==> config.mk <==
export PLATFORM = ihp-sg13g2
export DESIGN_NAME = switch_cmd_initiator
export DESIGN_NICKNAME = d
export VERILOG_FILES = /design/src/rtl/switch_cmd_initiator_pkg.sv /design/src/rtl/switch_cmd_initiator_tx.sv /design/src/rtl/switch_cmd_initiator.sv
export SDC_FILE = /design/constraint.sdc
export NUM_CORES = 1
export LEC_CHECK = 0
export BUFFER_PORTS_ARGS = -buffer_cell sg13g2_buf_1
export CAP_MARGIN = 30
export CORE_ASPECT_RATIO = 0.7
export CORE_MARGIN = 17
export CORE_UTILIZATION = 65
export CTS_BUF_LIST = sg13g2_buf_4
export CTS_CLUSTER_DIAMETER = 40
export CTS_CLUSTER_SIZE = 5
export DETAILED_ROUTE_END_ITERATION = 7
export PLACE_DENSITY = 0.95
export SLEW_MARGIN = 20
export SYNTH_ARGS = -nofsm -noshare
export SYNTH_HDL_FRONTEND = slang
export SYNTH_SLANG_ARGS = --single-unit
==> constraint.sdc <==
create_clock -name clk_50 -period 2.83 [get_ports clk_50]
set_input_delay 0.7075 -clock clk_50 [delete_from_list [all_inputs] [get_ports clk_50]]
set_output_delay 0.7075 -clock clk_50 [all_outputs]
set_load 0.005 [all_outputs]
==> src/rtl/switch_cmd_initiator_pkg.sv <==
// Shared definitions for the single-byte switch-command protocol.
// Holds the command/ack byte constants, the initiator FSM state codes and
// helpers that map a requested switch state (0..3) to its command and ack
// bytes. The switch-box responder imports this same package so that both
// ends agree on the byte values.
package switch_cmd_initiator_pkg;

  localparam logic [7:0] CMD_U = 8'h55;
  localparam logic [7:0] CMD_J = 8'h6A;
  localparam logic [7:0] CMD_F = 8'h66;
  localparam logic [7:0] CMD_W = 8'h77;

  localparam logic [7:0] ACK_P = 8'h50;
  localparam logic [7:0] ACK_R = 8'h52;
  localparam logic [7:0] ACK_S = 8'h53;
  localparam logic [7:0] ACK_T = 8'h54;

  typedef enum logic [1:0] {
    ST_IDLE     = 2'd0,
    ST_SEND     = 2'd1,
    ST_WAIT_ACK = 2'd2
  } state_t;

  function automatic logic [7:0] cmd_byte_of(input logic [1:0] sw_state);
    case (sw_state)
      2'd0:    return CMD_U;
      2'd1:    return CMD_J;
      2'd2:    return CMD_F;
      default: return CMD_W;
    endcase
  endfunction

  function automatic logic [7:0] ack_byte_of(input logic [1:0] sw_state);
    case (sw_state)
      2'd0:    return ACK_P;
      2'd1:    return ACK_R;
      2'd2:    return ACK_S;
      default: return ACK_T;
    endcase
  endfunction

endpackage

==> src/rtl/switch_cmd_initiator_tx.sv <==
// uart_byte_tx: 8N1 UART byte serializer with its own baud counter.
// Ports:
//   clk_50   in   main clock
//   rst_n    in   synchronous active-low reset (line returns high next cycle)
//   tx_start in   one-cycle request; taken only while idle
//   tx_byte  in   byte to send, captured with tx_start
//   uart_tx  out  serial line, idle high
//   tx_busy  out  frame in progress
//   tx_done  out  one-cycle pulse in the cycle after the last stop-bit cycle
module uart_byte_tx #(
  parameter logic [12:0] BAUD_DIV = 13'd5208
) (
  input  logic       clk_50,
  input  logic       rst_n,
  input  logic       tx_start,
  input  logic [7:0] tx_byte,
  output logic       uart_tx,
  output logic       tx_busy,
  output logic       tx_done
);

  logic [12:0] baud_cnt;
  logic [3:0]  bit_idx;
  logic [3:0]  next_idx;
  logic [9:0]  frame;

  assign next_idx = bit_idx + 4'd1;

  always_ff @(posedge clk_50) begin
    if (!rst_n) begin
      uart_tx  <= 1'b1;
      tx_busy  <= 1'b0;
      tx_done  <= 1'b0;
      baud_cnt <= '0;
      bit_idx  <= '0;
    end else begin
      tx_done <= 1'b0;
      if (!tx_busy) begin
        if (tx_start) begin
          tx_busy  <= 1'b1;
          uart_tx  <= 1'b0;
          baud_cnt <= '0;
          bit_idx  <= '0;
        end
      end else if (baud_cnt == BAUD_DIV - 13'd1) begin
        baud_cnt <= '0;
        if (bit_idx == 4'd9) begin
          tx_busy <= 1'b0;
          tx_done <= 1'b1;
          uart_tx <= 1'b1;
        end else begin
          bit_idx <= next_idx;
          uart_tx <= frame[next_idx];
        end
      end else begin
        baud_cnt <= baud_cnt + 13'd1;
      end
    end
  end

  // Frame shift data: {stop, data LSB-first, start}; pure data, no reset.
  always_ff @(posedge clk_50) begin
    if (!tx_busy && tx_start) begin
      frame <= {1'b1, tx_byte, 1'b0};
    end
  end

endmodule

==> src/rtl/switch_cmd_initiator.sv <==
// switch_cmd_initiator: host-side initiator for the single-byte switch
// command protocol. Sends the command byte for the requested state, waits
// for the matching ack, retries on timeout or wrong ack, reports done/err.
// Ports:
//   clk_50     in   main clock
//   rst_n      in   synchronous active-low reset
//   cmd_valid  in   request to set remote switch state
//   cmd_state  in   requested state 0..3
//   cmd_ready  out  high in IDLE; accept on cmd_valid && cmd_ready
//   rx_data    in   byte from UART receiver (clk_50 domain)
//   rx_valid   in   single-cycle strobe for rx_data
//   uart_tx    out  serial line to remote, idle high
//   busy       out  high from accept until the done/err pulse
//   done       out  one-cycle pulse: matching ack received
//   err        out  one-cycle pulse: retries exhausted
//   cur_state  out  last state acked by remote
//   cur_valid  out  cur_state acked at least once since reset
module switch_cmd_initiator
  import switch_cmd_initiator_pkg::*;
#(
  parameter logic [12:0] BAUD_DIV    = 13'd5208,
  parameter logic [23:0] TIMEOUT_CYC = 24'd5000000,
  parameter logic [1:0]  MAX_RETRIES = 2'd2
) (
  input  logic       clk_50,
  input  logic       rst_n,
  input  logic       cmd_valid,
  input  logic [1:0] cmd_state,
  output logic       cmd_ready,
  input  logic [7:0] rx_data,
  input  logic       rx_valid,
  output logic       uart_tx,
  output logic       busy,
  output logic       done,
  output logic       err,
  output logic [1:0] cur_state,
  output logic       cur_valid
);

  state_t      state_q, state_d;
  logic [1:0]  retry_q, retry_d;
  logic [23:0] timer_q;
  logic        tx_start_q, tx_start_d;
  logic        done_d, err_d;
  logic [1:0]  lat_state_q;
  logic [7:0]  cmd_byte_q;
  logic [7:0]  ack_byte_q;
  logic        ack_match, timeout;
  logic        tx_busy, tx_done;

  assign cmd_ready = (state_q == ST_IDLE);
  assign busy      = (state_q != ST_IDLE);
  assign ack_match = rx_valid && (rx_data == ack_byte_q);
  assign timeout   = (timer_q == TIMEOUT_CYC - 24'd1);

  always_comb begin
    state_d    = state_q;
    retry_d    = retry_q;
    tx_start_d = 1'b0;
    done_d     = 1'b0;
    err_d      = 1'b0;
    case (state_q)
      ST_IDLE: begin
        if (cmd_valid) begin
          state_d    = ST_SEND;
          retry_d    = 2'd0;
          tx_start_d = 1'b1;
        end
      end
      ST_SEND: begin
        if (tx_done) state_d = ST_WAIT_ACK;
      end
      ST_WAIT_ACK: begin
        // A match is checked first so it wins over a coincident timeout.
        if (ack_match) begin
          done_d  = 1'b1;
          state_d = ST_IDLE;
        end else if (rx_valid || timeout) begin
          if (retry_q < MAX_RETRIES) begin
            retry_d    = retry_q + 2'd1;
            state_d    = ST_SEND;
            tx_start_d = 1'b1;
          end else begin
            err_d   = 1'b1;
            state_d = ST_IDLE;
          end
        end
      end
      default: state_d = ST_IDLE;
    endcase
  end

  always_ff @(posedge clk_50) begin
    if (!rst_n) begin
      state_q    <= ST_IDLE;
      retry_q    <= 2'd0;
      timer_q    <= '0;
      tx_start_q <= 1'b0;
      done       <= 1'b0;
      err        <= 1'b0;
      cur_state  <= 2'd0;
      cur_valid  <= 1'b0;
    end else begin
      state_q    <= state_d;
      retry_q    <= retry_d;
      tx_start_q <= tx_start_d;
      done       <= done_d;
      err        <= err_d;
      // Timer is held at zero outside WAIT_ACK, so each wait starts fresh.
      if (state_q != ST_WAIT_ACK) begin
        timer_q <= '0;
      end else if (!timeout) begin
        timer_q <= timer_q + 24'd1;
      end
      if (done_d) begin
        cur_state <= lat_state_q;
        cur_valid <= 1'b1;
      end
    end
  end

  // Command/ack bytes latched at accept; data only, no reset.
  always_ff @(posedge clk_50) begin
    if (cmd_ready && cmd_valid) begin
      lat_state_q <= cmd_state;
      cmd_byte_q  <= cmd_byte_of(cmd_state);
      ack_byte_q  <= ack_byte_of(cmd_state);
    end
  end

  uart_byte_tx #(
    .BAUD_DIV (BAUD_DIV)
  ) u_tx (
    .clk_50   (clk_50),
    .rst_n    (rst_n),
    .tx_start (tx_start_q && !tx_busy),
    .tx_byte  (cmd_byte_q),
    .uart_tx  (uart_tx),
    .tx_busy  (tx_busy),
    .tx_done  (tx_done)
  );

endmodule
### After elaboration in Yosys (flattened, before gate mapping)

Cells that the tools add are included.

| operators by class | value |
|---|---|
| reduce and logical (&&, ||, !) cells | 18 |
| bitwise operators | 3 |
| equal/unequal tests | 17 |
| muxes and demuxes | 39 |
| $add $sub $neg | 4 |
| order comparisons | 2 |

Operator list:

| cell | number |
|---|---|
| two-way mux 13 bit | 3 |
| adder 24 x 1 -> 24 bit, second input constant | 1 |
| == test 24 x 23 -> 1 bit, second input constant | 1 |
| two-way mux 1 bit | 18 |
| case mux 6 bit (3 select lines) | 1 |
| two-way mux 2 bit | 8 |
| two-way mux 4 bit | 4 |
| != test 2 bit, second input constant | 7 |
| adder 13 x 1 -> 13 bit, second input constant | 1 |
| == test 13 bit, second input constant | 1 |
| case mux 3 bit (3 select lines) | 1 |
| AND reduction 3 bit | 3 |
| == test 8 bit | 1 |
| case mux 2 bit (3 select lines) | 1 |
| nonzero test 2 bit | 3 |
| less-than comparator 4 x 5 -> 1 bit, second input constant | 1 |
| AND reduction 5 bit | 1 |
| adder 4 x 1 -> 4 bit, second input constant | 1 |
| binary-select mux 1 bit (select 4 bit) | 1 |
| == test 2 x 1 -> 1 bit, second input constant | 2 |
| == test 2 bit, second input constant | 2 |
| == test 4 bit, second input constant | 1 |
| logical AND 1 bit | 4 |
| logical NOT 2 bit | 2 |
| other kinds (12) | 14 |

| storage, ports and cells | value |
|---|---|
| input bits | 14 |
| register bits after elaboration | 80 |
| logic and storage cells | 100 |

### Longest topological paths before layout

Gate-level depths: netlist (run 1).

| depth | value |
|---|---|
| word-level depth | 6 |
| mapped depth | 7 |

### Hierarchy

A second synthesis (run 1) with hierarchy kept.

| unflattened totals | value |
|---|---|
| cell total of the unflattened synthesis | 399 |
| area total of the unflattened synthesis | 6791.3 um^2 |

Modules (own cells, without submodules):

| module | seq. area each (um^2) | times used | area an instance (um^2) | cells each |
|---|---|---|---|---|
| switch_cmd_initiator | 2106.5 | 1 | 3935.4 | 226 |
| uart_byte_tx | 1371.7 | 1 | 2855.8 | 173 |

### Least setup slack after synthesis (run 1)

No wires, ideal clock.

| timing | value |
|---|---|
| kind | input to register |
| start point | input port rx_data[6] |
| end point | register cur_state[0] |
| cell stages on the path | 7 |
| path slack | 1.370 ns |
| buffers on the path | 1 |
| data arrival time | 1.334 ns |
| required time | 2.704 ns |
| cells stage by stage | nor2b_1 > nand4_1 > or2_1 > buf_1 > nor2_1 > nand2_1 > a21oi_1 |

| on the way | value |
|---|---|
| cells in the longest elaborated chain, start to end | 4 |

RTL lines:

| item | RTL line | source |
|---|---|---|
| from (decl) | switch_cmd_initiator.sv:30 | `input logic [7:0] rx_data,` |
| == test 8 bit | switch_cmd_initiator.sv:53 | `assign ack_match = rx_valid && (rx_data == ack_byte_q);` |
| logical AND 1 bit | switch_cmd_initiator.sv:53 |  |
| two-way mux 1 bit | switch_cmd_initiator.sv:75 | `if (ack_match) begin` |
| two-way mux 1 bit | switch_cmd_initiator.sv:62 | `case (state_q)` |
| to (signal assigned) | switch_cmd_initiator.sv:116 | `cur_state <= lat_state_q;` |
| to (decl) | switch_cmd_initiator.sv:36 | `output logic [1:0] cur_state,` |

Every way passes these cells.
A chain may end at the register's enable or synchronous reset.

### Worst setup path in the final report (run 1)

| timing | value |
|---|---|
| start point | register timer_q[1] |
| end point | register retry_q[1] |

| on the way | value |
|---|---|
| cells in the longest elaborated chain, start to end | 4 |

RTL lines:

| item | RTL line | source |
|---|---|---|
| from (decl) | switch_cmd_initiator.sv:42 | `logic [23:0] timer_q;` |
| from (signal assigned) | switch_cmd_initiator.sv:113 | `timer_q <= timer_q + 24'd1;` |
| == test 24 x 23 -> 1 bit | switch_cmd_initiator.sv:54 | `assign timeout = (timer_q == TIMEOUT_CYC - 24'd1);` |
| logical OR 1 bit | switch_cmd_initiator.sv:78 | `end else if (rx_valid \|\| timeout) begin` |
| != test 2 bit (no source line) | - |  |
| AND reduction 5 bit (no source line) | - |  |
| to (signal assigned) | switch_cmd_initiator.sv:105 | `retry_q <= retry_d;` |
| to (decl) | switch_cmd_initiator.sv:41 | `logic [1:0] retry_q, retry_d;` |

Every way passes these cells.

==> flow_summary.ini, run 1 <==
[critical_path]
worstSetupPathType = reg -> reg
path_max_fanout = 6
max_stage_delay_ns = 0.26
path_cells = nand3_1, nor2_1, nand4_1, a22oi_1, nand4_1, o21ai_1
r2r_slack_ns = 1.23
slowest_stage = nand3_1
crit_path_start_kind = flip-flop
cp-end-kind = flip-flop
cp.arrival_ns = 1.74
crit_path_frequent_cell = nand4_1
critPathRequiredTime_ns = 2.97

[floorplan]
initial_utilization_pct = 70.1
coreArea_mm2 = 0.00875
die_w_um = 150
io_pins = 22
tap-cell-count = 0
rows = 20
fp.dieH_um = 115
dieArea_mm2 = 0.0173

[clock_tree]
cts_htree_levels = 4
ctsResizeCount = 0
cts_sinks = 67
postCtsSetupBuffers = 0
hold_buffers = 0
numCtsBuffers = 17
cts_tree = built
ctsRootBufferMaster = buf_4
worst_skew_pair.late_latency_ns = 0.28
cts_buffer_depth = 2
clk_pin_slew_ns = 0.04

[cells_and_area]
drive_above_1_share_pct = 4.45
design_area_mm2 = 0.00703
nFillCells = 317
syn2layout_area_growth_pct = 14.7
final_cells = 472
antenna_cells = 0
nNetsFinal = 475

[power_and_ir_drop]
p_leak_uw = 0.147
powerDensity_mw_per_mm2 = 267
p_comb_share_pct = 4.2
p_total_uw = 1880
switching_share_pct = 15.7
p_sw_uw = 296
clkPwrFrac_pct = 24.7
vdd_drop_max_mv = 3.15
p_int_uw = 1580
p_seq_share_pct = 71.1

[global_route]
grt.total_usage_pct = 8.48
grt_start_max_net_pins = 17
grt_pass1_wl_um = 17100
overflow = 0
antenna_found_initial = 0
grt_pass1_vias = 2843

[synth]
avgSynthCellArea_um2 = 17.1
ys_ff_latch = 67
ys_seq_area_share_pct = 53.6
synthFlopType = dfrbpq_1
ys_types = 32
syn_area_mm2 = 0.00613
yosys_warnings = 1
synthCells = 359

[sta]
slew_viol_final = 0
fin_tns_setup_ns = 0
drv_fanout = 1
rsz0062_at_grt = no
period_needed_ns = 1.60
finalHoldViolCount = 0
skew_ns = 0.00446
timing.fmax_ghz = 0.627
fin_crit_sh_pct = 56.4
relSlewSlack_pct = 88.2
setup_viol = 0
worst_pin_slew_ns = 0.297

[detailed_routing]
wl_per_cell_um = 21.9
drtAntennaViolNets = 0
via_count = 2843
viasPerCell = 6.02
first_pass_iters = 4
wl_um = 10300
drc = 0
drt_iter0_markers = 312

[job]
max_cap_viol_count = 0

[placed_design]
io_buffers = 21
place_inst = 442
dp_hpwl_um = 7560
place_congestion = 0.438
place_area_mm2 = 0.00671

[outcome]
status = finished, violations left
violations = max-fanout violations

[min_path]
hold_class = reg -> reg
[area by class of cell]
cell class,count,area (µm²),share of cell area [%]
multi-input combinational,257,2610,37.1
clock inverter,13,70.8,1.01
sequential,67,3280,46.7
tie,67,486,6.92
clock buffer,17,247,3.51
inverter,18,98.0,1.39
timing repair buffer,33,240,3.41
[worst paths after layout]
| check | start | end | cells after the start |
|---|---|---|---|
| hold / removal | ack_byte_q[2]$_DFFE_PP_ | ack_byte_q[2]$_DFFE_PP_ | 2 |
| hold reg to reg | ack_byte_q[2]$_DFFE_PP_ | ack_byte_q[2]$_DFFE_PP_ | 2 |
| setup reg to reg | timer_q[1]$_SDFFE_PP0N_ | retry_q[1]$_SDFFE_PN0P_ | 6 |
| setup / recovery | timer_q[1]$_SDFFE_PP0N_ | retry_q[1]$_SDFFE_PN0P_ | 6 |
[flip-flops by register name, summed over array words and instances, names as in the netlist]
signal and cells:
timer_q 24, u_tx.uart_tx 1, err 1, cur_valid 1
cmd_byte_q 4, done 1, retry_q 2, u_tx.tx_done 1
state_q 2, cur_state 2, u_tx.bit_idx 4, lat_state_q 2
ack_byte_q 3, u_tx.frame 4, tx_start_q 1, u_tx.baud_cnt 13
u_tx.tx_busy 1
[power groups by stage]
stage               Sequential, µW  Clock (µW)  Combinational [µW]
floorplan                     1340           0                58.7
global placement              1350           0                72.5
detailed placement            1350           0                74.7
CTS                           1340         470                76.4
global route                  1340         511                90.0
finish                        1340         464                79.4
[metal layers]
| layer | routed length [µm] | up-vias | GRT usage [%] |
|---|---|---|---|
| Metal4 | 443 | 0 | 0.356 |
| Metal2 | 5150 | 1305 | 20.3 |
| Metal3 | 4720 | 101 | 13.9 |
| Metal1 | - | 1437 | - |
| Metal5 | 0 | - | 0 |
[cell usage after synthesis, types with 3 or more instances]
cell type	count	area (µm²)
nor3_1	11	99.8
mux2_1	6	109
buf_1	13	94.3
xnor2_1	11	160
nand2_1	28	203
and2_1	7	63.5
nor4_1	5	54.4
and3_1	6	76.2
a221oi_1	4	58.1
nor2_1	41	298
and4_1	6	87.1
o21ai_1	21	191
nand3_1	17	154
nor2b_1	3	27.2
nand3b_1	6	76.2
a21o_1	5	63.5
inv_1	18	98.0
or2_1	8	72.6
nand4_1	11	120
dfrbpq_1	67	3280
xor2_1	17	247
nand2b_1	5	45.4
a21oi_1	30	272
[stage by stage]
step	utilization [%]	setup slack (ns)	hold slack, ns
floorplan	-	1.37	0.263
global placement	76.8	1.27	0.279
detailed placement	76.8	1.18	0.286
CTS	80.4	1.27	0.297
global route	80.4	1.06	0.308
finish	80.4	1.23	0.293
[worst max-delay path: cells and delay by family (launching register included)]
family          cells  cell delay, ns
flops               1            0.22
compound gates      2            0.31
simple gates        4            0.93
[logic make-up after synthesis]
| group | synth area share [%] |
|---|---|
| and+or+nand+nor | 24.3 |
| DFF | 53.6 |
| AOI/OAI and AO/OA | 9.89 |
| buffers and inverters | 3.76 |
| xor gates and xnor gates | 6.63 |
| muxes | 1.78 |
| other | 0.118 |
[cells in the final DEF (no fill, tap or decap), types with 6 or more instances in the layout]
master     n
xor2_1    17
a21oi_1   30
xnor2_1   11
or2_1      8
mux2_1     6
nand3_1   17
nand4_1   11
dfrbpq_1  67
and3_1     6
nand2_1   28
buf_1     33
and2_1     7
tiehi     67
and4_1     6
inv_1     31
buf_4     17
o21ai_1   21
nor2_1    41
nand3b_1   6
nor3_1    11
No activity file was read; power rests on OpenSTA's default activity.
==> inputs of run 2 (changes only) <==
Settings changed: CORE_UTILIZATION 65 to 55, PLACE_DENSITY 0.95 to 0.86.
Clock period 2.83 ns to 1.4 ns, I/O delays scaled along.
==> run 2 against run 1 <==
  * The flow still finishes with violations (max-fanout violations)
  * Clock power increased by 100%
  * Register-to-register slack got worse by 1.2 ns
  * Worst setup slack got worse by 1.2 ns
  * Die area increased by 13%
  * Highest routed layer is now Metal5
  * First-iteration DRC count decreased by 38%
  * Sequential power increased by 100%
  * Largest cell class unchanged
  * Sequential share of layout area decreased by 0.79 points
  * Combinational power increased by 110%
  * Critical path depth unchanged
==> flow_summary.ini, run 2 (synthesized netlist as in run 1, its figures left out) <==
[outcome]
status = finished, violations left
violations = max-fanout violations

[placed_design]
io_buffers = 21
place_area_mm2 = 0.00677
place_inst = 450
dp_hpwl_um = 7300
place_congestion = 0.452

[detailed_routing]
wl_um = 9850
wl_per_cell_um = 20.3
first_pass_iters = 4
drtAntennaViolNets = 0
drt_iter0_markers = 195
viasPerCell = 5.74
drc = 0
via_count = 2792

[floorplan]
dieArea_mm2 = 0.0196
fp.dieH_um = 122
coreArea_mm2 = 0.0105
tap-cell-count = 0
die_w_um = 160
initial_utilization_pct = 58.6
rows = 22
io_pins = 22

[sta]
fin_tns_setup_ns = 0
timing.fmax_ghz = 0.753
slew_viol_final = 0
drv_fanout = 1
finalHoldViolCount = 0
skew_ns = 0.00652
period_needed_ns = 1.33
relSlewSlack_pct = 88.3
worst_pin_slew_ns = 0.294
fin_crit_sh_pct = 94.9
setup_viol = 0

[cells_and_area]
nNetsFinal = 489
design_area_mm2 = 0.00717
most-common-layout-cells = tiehi, dfrbpq_1, buf_1
largest_reg_flops = 24
utilization_pct = 68.5
top_regs = timer_q x24, u_tx.baud_cnt x13
final_common_cell = tiehi
final_cells = 486
drive_above_1_share_pct = 6.58
antenna_cells = 0
largest-register = timer_q
syn2layout_area_growth_pct = 17.0

[min_path]
hold_class = in -> reg

[critical_path]
crit_path_start_kind = flip-flop
critPathRequiredTime_ns = 1.56
path_cells = and4_1, nand4_1, nor4_2, nand4_1, xor2_1, nor2_1
critical_path.reg2reg.startpoint = timer_q[14]$_SDFFE_PP0N_
r2r.worst_path.cells = 6
slowest_stage = nor4_2
crit_path_frequent_cell = nand4_1
cp-endpoint = timer_q[23]$_SDFFE_PP0N_
max_stage_delay_ns = 0.24
cp-end-kind = flip-flop
worstSetupPathType = reg -> reg
cp.arrival_ns = 1.49
path_max_fanout = 4
worst-path-buf-inv = 0
cp_top_family = simple AND/OR/NAND/NOR gates
crit_start = timer_q[14]$_SDFFE_PP0N_
r2r_slack_ns = 0.07
timing.rr.end = timer_q[23]$_SDFFE_PP0N_
cp.depth = 6

[power_and_ir_drop]
vdd_drop_max_mv = 6.71
clkPwrFrac_pct = 24.8
switching_share_pct = 15.8
p_comb_share_pct = 4.3
p_seq_share_pct = 70.9
p_sw_uw = 602
p_int_uw = 3200
powerDensity_mw_per_mm2 = 531
p_leak_uw = 0.232

[global_route]
overflow = 0
grt_start_max_net_pins = 17
grt_pass1_vias = 2814
grt_pass1_wl_um = 16200
antenna_found_initial = 0
grt.total_usage_pct = 7.31

[clock_tree]
clk_pin_slew_ns = 0.04
numCtsBuffers = 17
cts_buffer_depth = 2
cts_tree = built
worst_skew_pair.late_latency_ns = 0.29
cts_htree_levels = 4
ctsRootBufferMaster = buf_4
cts_sinks = 67
hold_buffers = 0

[job]
max_cap_viol_count = 0
run 2: cell types whose count changed in the layout (fill, tap and decap cells not counted), moves of 2 or more:
cell	delta
buf_1	+9
buf_2	+2
buf_4	+3
dfrbpq_1	-4
dfrbpq_2	+4
run 2: routing by layer:
layer | global-route usage, % | vias up | wire length [µm]
Metal5 | 0 | - | 16
Metal4 | 0 | 3 | 314
Metal3 | 11.5 | 88 | 4410
Metal2 | 18.8 | 1231 | 5110
Metal1 | - | 1470 | -
run 2: power by group through the flow:
stage,logic [µW],clock network [µW],registers [µW]
after detailed placement,158,0,2730
after floorplan,119,0,2720
after CTS,160,971,2700
after global placement,153,0,2730
after global routing,187,1060,2700
final,165,944,2700
run 2: what timing repair did:
action,4_1_cts,5_1_grt
setup buffers,0,6
resized for setup,0,7
endpoints found under the hold margin,0,0
setup endpoints to repair,0,17
run 2: per-stage QoR:
stage / setup WS (ns) / power (µW) / hold slack, ns
after floorplan: 0.165 / 2840 / 0.263
after global placement: 0.103 / 2880 / 0.275
after detailed placement: 0.0260 / 2890 / 0.288
after CTS: 0.00968 / 3830 / 0.242
after global routing: -0.00636 / 3950 / 0.237
final: 0.0721 / 3810 / 0.266
run 2: tightest hold or removal path: cells and delay by family:
kind,cells,cell delay (ns)
compound gates,1,0.05
buf+inv,2,0.12
run 2: cell type report:
type                       count  area [µm²]
clock buffer                  17         247
tie                           67         486
fill                         505        3290
timing repair buffer          47         367
multi-input combinational    257        2610
inverter                      18        98.0
clock inverter                13        70.8
sequential                    67        3290
run 2: worst min-delay path by stage:
stage	start	end	slack, ns	cells after the start
after global placement	lat_state_q[0]$_DFFE_PP_	lat_state_q[0]$_DFFE_PP_	0.28	2
after detailed placement	u_tx.frame[3]$_DFFE_PP_	u_tx.frame[3]$_DFFE_PP_	0.29	2
after floorplan	lat_state_q[0]$_DFFE_PP_	lat_state_q[0]$_DFFE_PP_	0.26	2
after CTS	rx_valid	err$_SDFF_PP0_	0.24	3
after global routing	rx_valid	err$_SDFF_PP0_	0.24	3
final	rx_valid	err$_SDFF_PP0_	0.27	3
==> inputs of run 3 (changes only) <==
Settings changed: CORE_UTILIZATION 55 to 61, PLACE_DENSITY 0.86 to 0.9.
Clock period 1.4 ns to 1.25 ns, I/O delays scaled along.
==> run 3 against run 2 <==
  * The run ends with max-fanout violations, negative setup slack unresolved
  * Routed wire length rose by 15%
  * Via count rose by 10%
  * Non-clock buffer count rose by 29
  * Global-route usage rose by 0.83 points
  * Highest routed layer unchanged
  * Sequential power rose by 12%
  * Die area fell by 7.5%
  * Critical endpoint is now timer_q[21]$_SDFFE_PP0N_
  * Critical path depth rose by 1
  * Total power rose by 13%
  * Clock power rose by 14%
  * Clock skew rose by 0.0023 ns
==> flow_summary.ini, run 3 (synthesized netlist as in run 1, its figures left out) <==
[outcome]
status = finished, violations left
violations = max-fanout violations, negative setup slack

[critical_path]
crit_path_start_kind = flip-flop
slowest_stage = dfrbpq_2
cp_top_family = simple AND/OR/NAND/NOR gates
path_max_fanout = 4
cp.arrival_ns = 1.42
worstSetupPathType = reg -> reg
max_stage_delay_ns = 0.20
critPathRequiredTime_ns = 1.42
path_cells = and4_1, nand4_1, nor4_2, buf_2, nand2_1, xor2_1, nor2_1
worst-path-buf-inv = 1
cp-end-kind = flip-flop

[detailed_routing]
wl_metal2_um = 5630
drt_iter0_markers = 281
routed-wl-metal3_um = 4810
wl_per_cell_um = 22.1
metal4WireLength_um = 890
via_count = 3080
viasPerCell = 5.98
first_pass_iters = 5
drc = 0
wl_um = 11400
drtAntennaViolNets = 0

[floorplan]
fp.dieH_um = 118
die_w_um = 154
io_pins = 22
initial_utilization_pct = 64.8
coreArea_mm2 = 0.00945
dieArea_mm2 = 0.0181
rows = 21
tap-cell-count = 0

[global_route]
grt.total_usage_pct = 8.14
grt_start_max_net_pins = 17
grt_pass1_wl_um = 17000
grt_pass1_vias = 2941
antenna_found_initial = 0
overflow = 0

[clock_tree]
cts_htree_levels = 4
worst_skew_pair.late_latency_ns = 0.29
clk_pin_slew_ns = 0.05
cts_sinks = 67
cts_tree = built
ctsRootBufferMaster = buf_4
cts_buffer_depth = 2
numCtsBuffers = 17

[sta]
finalWorstSetupSlack_ns = -0.00585
finalHoldViolCount = 0
fin_tns_setup_ns = -0.0107
drv_fanout = 1
setup_viol = 2
period_needed_ns = 1.26
timing.fmax_ghz = 0.796
skew_ns = 0.00879
fin_crit_sh_pct = 100
relSlewSlack_pct = 87.4
rsz0062_at_grt = yes
slew_viol_final = 0
worst_pin_slew_ns = 0.316

[cells_and_area]
top_regs = timer_q x24, u_tx.baud_cnt x13
final_common_cell = buf_1
nNetsFinal = 518
syn2layout_area_growth_pct = 21.1
most-common-layout-cells = buf_1, tiehi, dfrbpq_1
final_cells = 515
design_area_mm2 = 0.00742
largest-register = timer_q
drive_above_1_share_pct = 9.13
antenna_cells = 0
largest_reg_flops = 24

[power_and_ir_drop]
p_leak_uw = 0.171
powerDensity_mw_per_mm2 = 579
vdd_drop_max_mv = 8.52

[placed_design]
dp_hpwl_um = 7870
place_area_mm2 = 0.00691
place_inst = 468
place_congestion = 0.476
io_buffers = 21

[job]
max_cap_viol_count = 0

[min_path]
hold_class = in -> reg
## run 3: report_power, final
| group | total (µW) | internal (µW) | switching (µW) |
|---|---|---|---|
| Clock | 1080 | 526 | 554 |
| Sequential | 3020 | 2990 | 34.7 |
| Combinational | 195 | 77.7 | 118 |
## run 3: repair_timing
| item | 4_1_cts | 5_1_grt |
|---|---|---|
| setup buffers | 2 | 15 |
| endpoints found under the setup margin | 15 | 25 |
| resized for setup | 3 | 20 |
| pin swaps | 3 | 15 |
| hold buffers | 0 | 0 |
## run 3: per-layer routing
metal / part of all wire (%) / track usage [%] / up-vias
Metal1: - / - / 1525
Metal2: 50 / 19.8 / 1366
Metal3: 42 / 13.4 / 183
Metal4: 7.8 / 0.153 / 6
Metal5: 0.26 / 0 / -
## run 3: per-stage QoR
stage / utilization [%] / hold slack [ns] / total power [µW] / setup slack [ns]
finish: 78.6 / 0.232 / 4300 / -0.00585
global route: 78.6 / 0.220 / 4440 / -0.0874
CTS: 76.8 / 0.217 / 4280 / 0.0143
detailed placement: 73.1 / 0.282 / 3240 / -0.0511
global placement: 73.1 / 0.276 / 3230 / 0.0154
floorplan: - / 0.263 / 3180 / 0.0149
## run 3: cell type report
| cell class | count | area [µm²] |
|---|---|---|
| flip-flops and latches | 67 | 3310 |
| multi-input cells | 257 | 2650 |
| fillers | 349 | 2030 |
| repair buffers | 76 | 564 |
| tie cells | 67 | 486 |
| clock buffers | 17 | 247 |
| inverters | 18 | 98.0 |
| clock inverters | 13 | 70.8 |
## run 3: final timing paths
kind | slack, ns | endpoint | depth (start not counted) | startpoint
setup / recovery | -0.006 | timer_q[21]$_SDFFE_PP0N_ | 7 | timer_q[14]$_SDFFE_PP0N_
hold / removal | 0.23 | err$_SDFF_PP0_ | 3 | rx_valid
setup reg to reg | -0.006 | timer_q[21]$_SDFFE_PP0N_ | 7 | timer_q[14]$_SDFFE_PP0N_
hold reg to reg | 0.30 | lat_state_q[0]$_DFFE_PP_ | 2 | lat_state_q[0]$_DFFE_PP_
## run 3: worst reg2reg max path: stages, from the launching register on
cell and delay [ns]:
dfrbpq_2 0.20, and4_1 0.20, nand4_1 0.19, nor4_2 0.19, buf_2 0.13, nand2_1 0.06
xor2_1 0.11, nor2_1 0.05
